`src/rtl/circuito_decodificador_sequencial.sv`:
```
// Decodes a 3-bit code into one of seven one-hot lines, held for HOLD cycles, then a DONE pulse.
// Latency: one cycle from the sampling edge of V to the one-hot line.
// Backpressure: none; V is only sampled in IDLE and is ignored while BUSY.
module circuito_decodificador_sequencial #(
  parameter int HOLD = 4
) (
  input  logic       clk,
  input  logic       reset,
  input  logic       F1,
  input  logic       F2,
  input  logic       F3,
  input  logic       V,
  output logic       A,
  output logic       B,
  output logic       C,
  output logic       D,
  output logic       E,
  output logic       F,
  output logic       G,
  output logic       BUSY,
  output logic       DONE,
  output logic       ERR,
  output logic [7:0] CNT
);

  localparam logic [1:0] ST_IDLE = 2'b00;
  localparam logic [1:0] ST_HOLD = 2'b01;
  localparam logic [1:0] ST_DONE = 2'b10;

  localparam logic [3:0] HOLD_M1 = 4'(HOLD - 1);

  logic [1:0] state_q;
  logic [3:0] hold_cnt_q;
  logic [6:0] onehot_q;
  logic       err_q;
  logic [7:0] cnt_q;
  logic [2:0] code;
  logic       accept;
  logic       reject;

  assign code   = {F1, F2, F3};
  assign accept = (state_q == ST_IDLE) && V && (code != 3'b000);
  assign reject = (state_q == ST_IDLE) && V && (code == 3'b000);

  always_ff @(posedge clk) begin
    if (reset) begin
      state_q    <= ST_IDLE;
      hold_cnt_q <= 4'd0;
      onehot_q   <= 7'd0;
      err_q      <= 1'b0;
      cnt_q      <= 8'd0;
    end else begin
      err_q <= reject;
      case (state_q)
        ST_IDLE: begin
          if (accept) begin
            state_q    <= ST_HOLD;
            hold_cnt_q <= HOLD_M1;
            onehot_q   <= 7'b0000001 << (code - 3'd1);
            cnt_q      <= cnt_q + 8'd1;
          end
        end
        ST_HOLD: begin
          // Counter value 0 marks the last held cycle.
          if (hold_cnt_q == 4'd0) begin
            state_q  <= ST_DONE;
            onehot_q <= 7'd0;
          end else begin
            hold_cnt_q <= hold_cnt_q - 4'd1;
          end
        end
        ST_DONE: begin
          state_q <= ST_IDLE;
        end
        default: begin
          state_q    <= ST_IDLE;
          hold_cnt_q <= 4'd0;
          onehot_q   <= 7'd0;
        end
      endcase
    end
  end

  assign {G, F, E, D, C, B, A} = onehot_q;
  assign BUSY = (state_q == ST_HOLD) || (state_q == ST_DONE);
  assign DONE = (state_q == ST_DONE);
  assign ERR  = err_q;
  assign CNT  = cnt_q;

endmodule

```
`config.mk`:
```
export PLATFORM = ihp-sg13g2
export DESIGN_NAME = circuito_decodificador_sequencial
export DESIGN_NICKNAME = d
export VERILOG_FILES = /design/src/rtl/circuito_decodificador_sequencial.sv
export SDC_FILE = /design/constraint.sdc
export NUM_CORES = 1
export LEC_CHECK = 0
export BUFFER_PORTS_ARGS = -buffer_cell sg13g2_buf_2
export CAP_MARGIN = 20
export CELL_PAD_IN_SITES_DETAIL_PLACEMENT = 2
export CELL_PAD_IN_SITES_GLOBAL_PLACEMENT = 2
export CORE_UTILIZATION = 30
export CTS_CLUSTER_DIAMETER = 60
export DETAILED_ROUTE_END_ITERATION = 8
export GPL_ROUTABILITY_DRIVEN = 0
export GPL_TIMING_DRIVEN = 0
export PLACE_DENSITY_LB_ADDON = 0.3
export SKIP_LAST_GASP = 1
export SLEW_MARGIN = 20
export SYNTH_ARGS = -nofsm -noshare
export SYNTH_HDL_FRONTEND = slang
export SYNTH_SLANG_ARGS = --single-unit
```
`constraint.sdc`:
```
create_clock -name clk -period 0.95 [get_ports clk]
set_clock_uncertainty 0.1 [all_clocks]
set_input_delay 0.0475 -clock clk [delete_from_list [all_inputs] [get_ports clk]]
set_output_delay 0.0475 -clock clk [all_outputs]
set_load 0.05 [all_outputs]
```
==> results.sh, run 1 <==
export IMPL_relSlewSlack_pct=90.46
export IMPL_vdd_drop_max_mv=9.573
export IMPL_pwr_share_clk_pct=19.3
export IMPL_drv_fanout=0
export IMPL_wl_metal2_um=3458
export IMPL_hold_worst_slack_ps=21.51
export IMPL_cts_tree="built"
export IMPL_drive_gt1_share_pct=31.78
export IMPL_cpPeakStageDelay_ps=220
export IMPL_cts_sinks=22
export IMPL_taps=0
export IMPL_wl_per_cell_um=26.86
export IMPL_wl_metal4_um=182
export IMPL_grt_usage_pct=5.816
export IMPL_die_w_um=118.6
export IMPL_root_buffer="buf_4"
export IMPL_cp_max_fo=6
export IMPL_path_clk_slew_ps=50
export IMPL_fmax_mhz=952.8
export IMPL_metal3WireLength_um=2106
export IMPL_ctsHtreeMaxLevel=2
export IMPL_clockBufferDepth=2
export IMPL_final_hold_violation_count=0
export IMPL_wl_um=5748
export IMPL_cts_buffers_inserted=5
export IMPL_crit_path_cell_trace="nand2b_2 > buf_2 > nor3_2 > xnor2_1 > nor2_1"
export IMPL_num_antenna_cells=0
export IMPL_placed_cells=176
export IMPL_route_detailed_drc=0
export IMPL_syn_area_per_cell_um2=16.26
export IMPL_worstSetupPathType="flop to flop"
export IMPL_final_common_cell="buf_2"
export IMPL_netSwitchingFraction_pct=22.71
export IMPL_end_kind="flop"
export IMPL_finalCritPeriodShare_pct=110.5
export IMPL_grt_max_degree=9
export IMPL_p_int_w=0.001705
export IMPL_comb_power_share_pct=19.8
export IMPL_maxCapViolCount=0
export IMPL_fp_dieArea_um2=14070
export IMPL_clk_latency_ps=200
export IMPL_violations="negative setup slack"
export IMPL_grt_pass1_wl_um=8906
export IMPL_p_leak_nw=233.0
export IMPL_area_growth_synth_to_final_pct=42.65
export IMPL_finalMaxSlewViolations=0
export IMPL_dp_hpwl_um=3720
export IMPL_slowest_stage="dfrbpq_2"
export IMPL_firstDrtPassIters=4
export IMPL_synthCells=129
export IMPL_routed_via_count=1181
export IMPL_ios=24
export IMPL_ys_warn_count=1
export IMPL_cp_arrival_ps=1030
export IMPL_final_cell_mix="28 x buf_2, 24 x buf_1, 22 x tiehi"
export IMPL_first_iter_violations=84
export IMPL_hp_class="input port to flop"
export IMPL_switching_power_w=0.0005010
export IMPL_vias_per_cell=5.519
export IMPL_finalSetupTns_ps=-1259
export IMPL_core_um2=6592
export IMPL_final_setup_worst_slack_ps=-99.59
export IMPL_layout_cells_non_filler=214
export IMPL_grt_pass1_vias=1307
export IMPL_antenna_found_initial=0
export IMPL_start_util_pct=31.82
export IMPL_status="finished, violations left"
export IMPL_overflow=0
export IMPL_fp_dieH_um=118.6
export IMPL_ys_types=30
export IMPL_seqPwrFrac_pct=61.0
export IMPL_period_minus_slack_ps=1050
export IMPL_cp_start_kind="flop"
export IMPL_rows=21
export IMPL_setup_viol=20
export IMPL_syn_cell_area_um2=2097
export IMPL_rsz0062_at_grt="yes"
export IMPL_ant_nets=0
export IMPL_powerDensity_nw_per_um2=737.3
export IMPL_seq_area_frac_synth_pct=51.38
export IMPL_final_nets=219
export IMPL_post_route_util_pct=45.39
export IMPL_critical_path_required_ps=930
export IMPL_max_slew_worst_pin_slew_ps=239.1
export IMPL_synth_seq_cells=22
export IMPL_place_port_buffers=23
## Yosys cell counts, drive strengths merged
cell type	number	area, µm²
and2	2	18.14
and3	2	25.40
nor2	11	79.83
nand2	6	47.17
or3	2	25.40
or4	1	14.52
dfrbpq	22	1078
mux2	1	18.14
nand3	4	36.29
tiehi	1	7.258
nor2b	4	39.92
a21o	2	25.40
a21oi	8	72.58
inv	12	67.13
nand2b	4	36.29
nor4	3	43.55
and4	1	14.52
xor2	1	14.52
buf	5	56.25
xnor2	3	43.55
o21ai	15	136.1
nor3	8	72.58
nand4	8	87.09
nand3b	3	38.10
## kinds of logic (layout without fill, tap and decap cells)
group / Yosys count / after routing / share of synthesized area, %
compound gates: 25 / 25 / 11.16
buf+inv: 17 / 81 / 5.882
flops: 22 / 22 / 51.38
mux: 1 / 1 / 0.8651
xor+xnor: 4 / 4 / 2.768
simple gates: 59 / 59 / 27.60
other cells: 1 / 22 / 0.3460
## critical path, delay by kind of cell, from the launching register on
family / cells / cell delay, ps
AND/OR/NAND/NOR: 3 / 370
flip-flops: 1 / 220
XOR/XNOR: 1 / 140
buffers and inverters: 1 / 100
## metal layers
| metal | vias up | share of wire (%) | GRT usage [%] |
|---|---|---|---|
| Metal5 | - | 0 | 0 |
| Metal4 | 0 | 3.2 | 0.3726 |
| Metal3 | 22 | 37 | 7.755 |
| Metal2 | 546 | 60 | 16.29 |
| Metal1 | 613 | - | - |
## path summary, 6_finish.rpt
path / startpoint / to / slack (ps) / depth (start not counted)
min reg2reg: hold_cnt_q[3] / state_q[1] / 190 / 1
max reg2reg: state_q[1] / CNT[0] / -100 / 5
max: state_q[1] / CNT[0] / -100 / 5
min: F3 / onehot_q[3] / 20 / 4
## state kept, by name, indices dropped and copies added (netlist names)
| name | flops |
|---|---|
| CNT | 8 |
| ERR | 1 |
| hold_cnt_q | 4 |
| onehot_q | 7 |
| state_q | 2 |
## stage by stage
stage	power (W)	area, µm²	setup WS (ps)
after floorplan	0.001553	2263	-85.37
after global placement	0.001626	2471	-152.2
after detailed placement	0.001648	2493	-232.2
after CTS	0.002163	2887	-95.79
after global routing	0.002300	2992	-182.5
final	0.002206	2992	-99.59
## cell type report
type / count / area, µm²
Clock inverter: 2 / 10.89
Inverter: 12 / 67.13
Buffer: 5 / 70.76
Fill cell: 458 / 3600
Multi-Input combinational cell: 89 / 974.3
Timing Repair Buffer: 56 / 531.6
Clock buffer: 6 / 79.83
Sequential cell: 22 / 1098
Tie cell: 22 / 159.7
## power by group through the flow
stage | logic, W | registers (W) | clock network [W]
3_3_place_gp | 0.000267 | 0.00136 | 0
3_5_place_dp | 0.000287 | 0.00136 | 0
2_1_floorplan | 0.000169 | 0.00138 | 0
6_report | 0.000436 | 0.00134 | 0.000425
4_1_cts | 0.000383 | 0.00134 | 0.000437
5_1_grt | 0.000477 | 0.00135 | 0.000476
## timing repair
item	4_1_cts	5_1_grt
cloned	0	0
setup endpoints to repair	24	23
setup buffers	19	6
hold buffers	5	0
endpoints found under the hold margin	5	0
pin swaps	21	8
gates resized for setup	17	15
Power figures use the tool's default switching activity.
==> run 2: changes to the inputs <==
Settings changed: SETUP_SLACK_MARGIN set to 0.1.
==> run 2 against run 1 <==
Against the previous run:
- the flow still finishes with violations (negative setup slack)
- non-clock buffer count decreased by 1
- sequential share of layout area fell by 0.37 points
- critical path depth did not move
- routed wire length down 2.6%
- sequential power hardly changed
- register-to-register slack better by 20 ps
- critical path type unchanged
- highest routed layer unchanged
==> results.sh, run 2 (synthesis results as in run 1) <==
export IMPL_routed_via_count=1182
export IMPL_start_util_pct=31.82
export IMPL_wl_per_cell_um=26.41
export IMPL_hp_class="input port to flop"
export IMPL_rsz0062_at_grt="yes"
export IMPL_rows=21
export IMPL_violations="negative setup slack"
export IMPL_grt_usage_pct=5.319
export IMPL_route_detailed_drc=0
export IMPL_antenna_found_initial=0
export IMPL_final_common_cell="buf_2"
export IMPL_regArea_um2=1098
export IMPL_power_w=0.002208
export IMPL_dpl_cell_area_um2=2524
export IMPL_maxUsedRoutingLayer="Metal4"
export IMPL_wl_um=5598
export IMPL_dp_hpwl_um=3460
export IMPL_finalMaxSlewViolations=0
export IMPL_largest_register_ff_count=8
export IMPL_taps=0
export IMPL_wl_metal4_um=151
export IMPL_first_iter_violations=85
export IMPL_place_port_buffers=23
export IMPL_max_slew_worst_pin_slew_ps=245.6
export IMPL_p_leak_nw=234.3
export IMPL_cp_start_kind="flop"
export IMPL_fmax_mhz=967.2
export IMPL_cts_sinks=22
export IMPL_wl_metal2_um=3264
export IMPL_period_minus_slack_ps=1034
export IMPL_vias_per_cell=5.575
export IMPL_final_hold_violation_count=0
export IMPL_cts_tree="built"
export IMPL_final_area_um2=3023
export IMPL_overflow=0
export IMPL_ios=24
export IMPL_place_ws_ps=-253.9
export IMPL_core_um2=6592
export IMPL_end_kind="flop"
export IMPL_finalCritPeriodShare_pct=108.8
export IMPL_cp_arrival_ps=990
export IMPL_num_antenna_cells=0
export IMPL_grt_max_degree=9
export IMPL_grt_pass1_vias=1237
export IMPL_maxCapViolCount=0
export IMPL_placed_cells=176
export IMPL_clk_latency_ps=190
export IMPL_cp_max_fo=6
export IMPL_fp_dieArea_um2=14070
export IMPL_die_w_um=118.6
export IMPL_powerDensity_nw_per_um2=730.4
export IMPL_ctsHtreeMaxLevel=2
export IMPL_root_buffer="buf_4"
export IMPL_firstDrtPassIters=4
export IMPL_drive_gt1_share_pct=30.66
export IMPL_fp_dieH_um=118.6
export IMPL_critical_path_required_ps=910
export IMPL_metal3WireLength_um=2182
export IMPL_area_growth_synth_to_final_pct=44.12
export IMPL_path_clk_slew_ps=50
export IMPL_hold_worst_slack_ps=13.13
export IMPL_final_setup_worst_slack_ps=-83.91
export IMPL_multi_input_area_um2=965.3
export IMPL_cts_buffers_inserted=5
export IMPL_final_nets=218
export IMPL_setup_viol=20
export IMPL_relSlewSlack_pct=90.20
export IMPL_fill_cells=448
export IMPL_status="finished, violations left"
export IMPL_final_cell_mix="27 x buf_2, 22 x tiehi, 22 x buf_1"
export IMPL_worstSetupPathType="flop to flop"
export IMPL_clockBufferDepth=2
export IMPL_ant_nets=0
export IMPL_layout_cells_non_filler=212
export IMPL_vdd_drop_max_mv=6.545
export IMPL_drv_fanout=0
export IMPL_grt_pass1_wl_um=8208
-- run 2: changes by cell type in the layout (fill, tap and decap cells not counted), sizes merged --
cell  change
buf       -2
-- run 2: timing repair --
item,CTS,global route
hold endpoints to repair,5,0
pin swaps,19,4
setup buffers,21,3
hold buffers,5,0
endpoints found under the setup margin,24,24
resized for setup,17,7
-- run 2: layout make-up --
class,instances,share of cell area [%]
inverter,12,2.221
clock inverter,2,0.3601
tie,22,5.282
clock buffer,5,2.401
multi-input combinational,89,31.93
buffer,5,2.341
sequential,22,36.31
timing repair buffer,55,19.15
-- run 2: through the flow --
step           setup TNS [ps]  util (%)
5_1_grt                 -2306     45.86
4_1_cts                -393.2     45.00
3_5_place_dp            -2865     38.29
6_report                -1096     45.86
2_1_floorplan          -211.5         -
3_3_place_gp            -1119     37.96
-- run 2: worst paths after layout --
check                   start          end  slack, ps  depth (start not counted)
hold reg to reg   onehot_q[5]  onehot_q[5]        210                          2
setup reg to reg   state_q[1]  onehot_q[4]        -80                          5
setup / recovery   state_q[1]  onehot_q[4]        -80                          5
hold / removal             F2          ERR         10                          3
-- run 2: worst max-delay path: stages, from the launching register on --
cell	delay, ps
dfrbpq_2	210
buf_1	80
o21ai_1	180
nand3b_1	120
buf_2	120
o21ai_1	90
-- run 2: power by group --
group / switching, W / internal (W)
Sequential: 0.0000257 / 0.00132
Combinational: 0.000256 / 0.000184
Clock: 0.000223 / 0.000201
-- run 2: layer usage --
layer | up-vias | global-route usage, %
Metal5 | - | 0
Metal1 | 608 | -
Metal4 | 0 | 0
Metal2 | 549 | 14.36
Metal3 | 25 | 7.755
==> run 3: changes to the inputs <==
Clock period 0.95 ns to 1.2 ns, I/O delays scaled along.
==> run 3 against run 2 <==
Against the previous run:
- the flow now finishes without violations
- sequential power fell by 20%
- clock power fell by 24%
- final cell count fell by 8.0%
- critical path type unchanged
- critical endpoint is now onehot_q[2]
==> results.sh, run 3 (synthesis results as in run 1) <==
export IMPL_status="finished clean"
export IMPL_finalCritPeriodShare_pct=88.51
export IMPL_place_port_buffers=23
export IMPL_switching_power_w=0.0003464
export IMPL_maxCapViolCount=0
export IMPL_wl_per_cell_um=23.38
export IMPL_netSwitchingFraction_pct=21.05
export IMPL_overflow=0
export IMPL_pwr_share_clk_pct=19.5
export IMPL_comb_power_share_pct=15.6
export IMPL_post_route_util_pct=41.51
export IMPL_vdd_drop_max_mv=3.000
export IMPL_fill_cells=458
export IMPL_ctsHtreeMaxLevel=2
export IMPL_cts_tree="built"
export IMPL_grt_max_degree=9
export IMPL_setup_viol=0
export IMPL_start_util_pct=31.82
export IMPL_placed_cells=176
export IMPL_hold_worst_slack_ps=24.87
export IMPL_dp_hpwl_um=3484
export IMPL_end_kind="flop"
export IMPL_period_minus_slack_ps=1062
export IMPL_final_hold_violation_count=0
export IMPL_finalMaxSlewViolations=0
export IMPL_route_detailed_drc=0
export IMPL_clk_latency_ps=190
export IMPL_grt_usage_pct=4.552
export IMPL_p_leak_nw=245.8
export IMPL_fp_dieArea_um2=14070
export IMPL_largest_register_ff_count=8
export IMPL_grt_pass1_wl_um=7005
export IMPL_p_int_w=0.001299
export IMPL_grt_pass1_vias=1120
export IMPL_final_nets=201
export IMPL_routed_via_count=1066
export IMPL_core_um2=6592
export IMPL_final_common_cell="buf_2"
export IMPL_ant_nets=0
export IMPL_fp_dieH_um=118.6
export IMPL_path_clk_slew_ps=50
export IMPL_finalSetupTns_ps=0
export IMPL_critical_path_required_ps=1180
export IMPL_rows=21
export IMPL_taps=0
export IMPL_powerDensity_nw_per_um2=601.3
export IMPL_ios=24
export IMPL_area_growth_synth_to_final_pct=30.45
export IMPL_seqPwrFrac_pct=64.9
export IMPL_drive_gt1_share_pct=24.10
export IMPL_cp_max_fo=6
export IMPL_max_slew_worst_pin_slew_ps=226.6
export IMPL_firstDrtPassIters=4
export IMPL_num_antenna_cells=0
export IMPL_cts_sinks=22
export IMPL_hp_class="input port to flop"
export IMPL_die_w_um=118.6
export IMPL_final_cell_mix="24 x buf_2, 22 x tiehi, 15 x dfrbpq_1, 15 x o21ai_1, 13 x inv_1"
export IMPL_root_buffer="buf_4"
export IMPL_cp_start_kind="flop"
export IMPL_clockBufferDepth=2
export IMPL_rsz0062_at_grt="yes"
export IMPL_layout_cells_non_filler=195
export IMPL_cp_arrival_ps=1040
export IMPL_antenna_found_initial=0
export IMPL_relSlewSlack_pct=90.96
export IMPL_first_iter_violations=43
export IMPL_worstSetupPathType="flop to flop"
export IMPL_cts_buffers_inserted=5
export IMPL_fmax_mhz=941.5
export IMPL_drv_fanout=0
export IMPL_wl_um=4560
export IMPL_vias_per_cell=5.467
[run 3: cell types whose count changed in the layout (fill, tap and decap cells not counted), sizes merged]
cell         delta
buf            -16
dlygate4sd3     -1
[run 3: power by group through the flow]
stage | clock network (W) | logic [W] | registers (W)
2_1_floorplan | 0 | 0.000133 | 0.00109
3_3_place_gp | 0 | 0.000210 | 0.00108
3_5_place_dp | 0 | 0.000220 | 0.00108
4_1_cts | 0.000340 | 0.000231 | 0.00106
5_1_grt | 0.000370 | 0.000283 | 0.00107
6_report | 0.000321 | 0.000257 | 0.00107
[run 3: area by class of cell]
cell class              instances  area, µm²  area share (%)
clock inverters                 2      10.89          0.3979
inverters                      12      67.13           2.454
multi-input cells              89      912.6           33.36
plain buffers                   5      56.25           2.056
repair buffers                 38      366.5           13.40
flip-flops and latches         22       1090           39.85
clock buffers                   5      72.58           2.653
tie cells                      22      159.7           5.836
[run 3: final timing paths]
| path | startpoint | to | slack, ps | cells after the start |
|---|---|---|---|---|
| max | hold_cnt_q[0] | onehot_q[2] | 140 | 5 |
| min | F3 | onehot_q[3] | 20 | 4 |
| max reg2reg | hold_cnt_q[0] | onehot_q[2] | 140 | 5 |
| min reg2reg | hold_cnt_q[3] | state_q[1] | 180 | 1 |
[run 3: per-layer routing]
layer | GRT usage, % | wire (µm)
Metal2 | 11.89 | 2649
Metal3 | 6.939 | 1850
Metal4 | 0 | 60
Metal5 | 0 | 0
[run 3: per-stage QoR]
step	setup WS (ps)	instance area, µm²	power [W]
2_1_floorplan	110.1	2253	0.001228
3_5_place_dp	-13.48	2484	0.001297
3_3_place_gp	99.64	2462	0.001285
4_1_cts	16.80	2644	0.001635
5_1_grt	44.35	2736	0.001723
6_report	137.8	2736	0.001645
[run 3: timing repair]
item,4_1_cts,5_1_grt
gates resized for setup,2,10
pin swaps,1,2
endpoints found under the setup margin,14,17
setup buffers,1,7
endpoints found under the hold margin,4,0
hold buffers,4,0
[run 3: worst max-delay path, cell delays in order, from the launching register on]
cell	delay, ps
dfrbpq_2	220
nor4_2	190
o21ai_1	170
nand3b_1	80
buf_2	120
o21ai_1	70
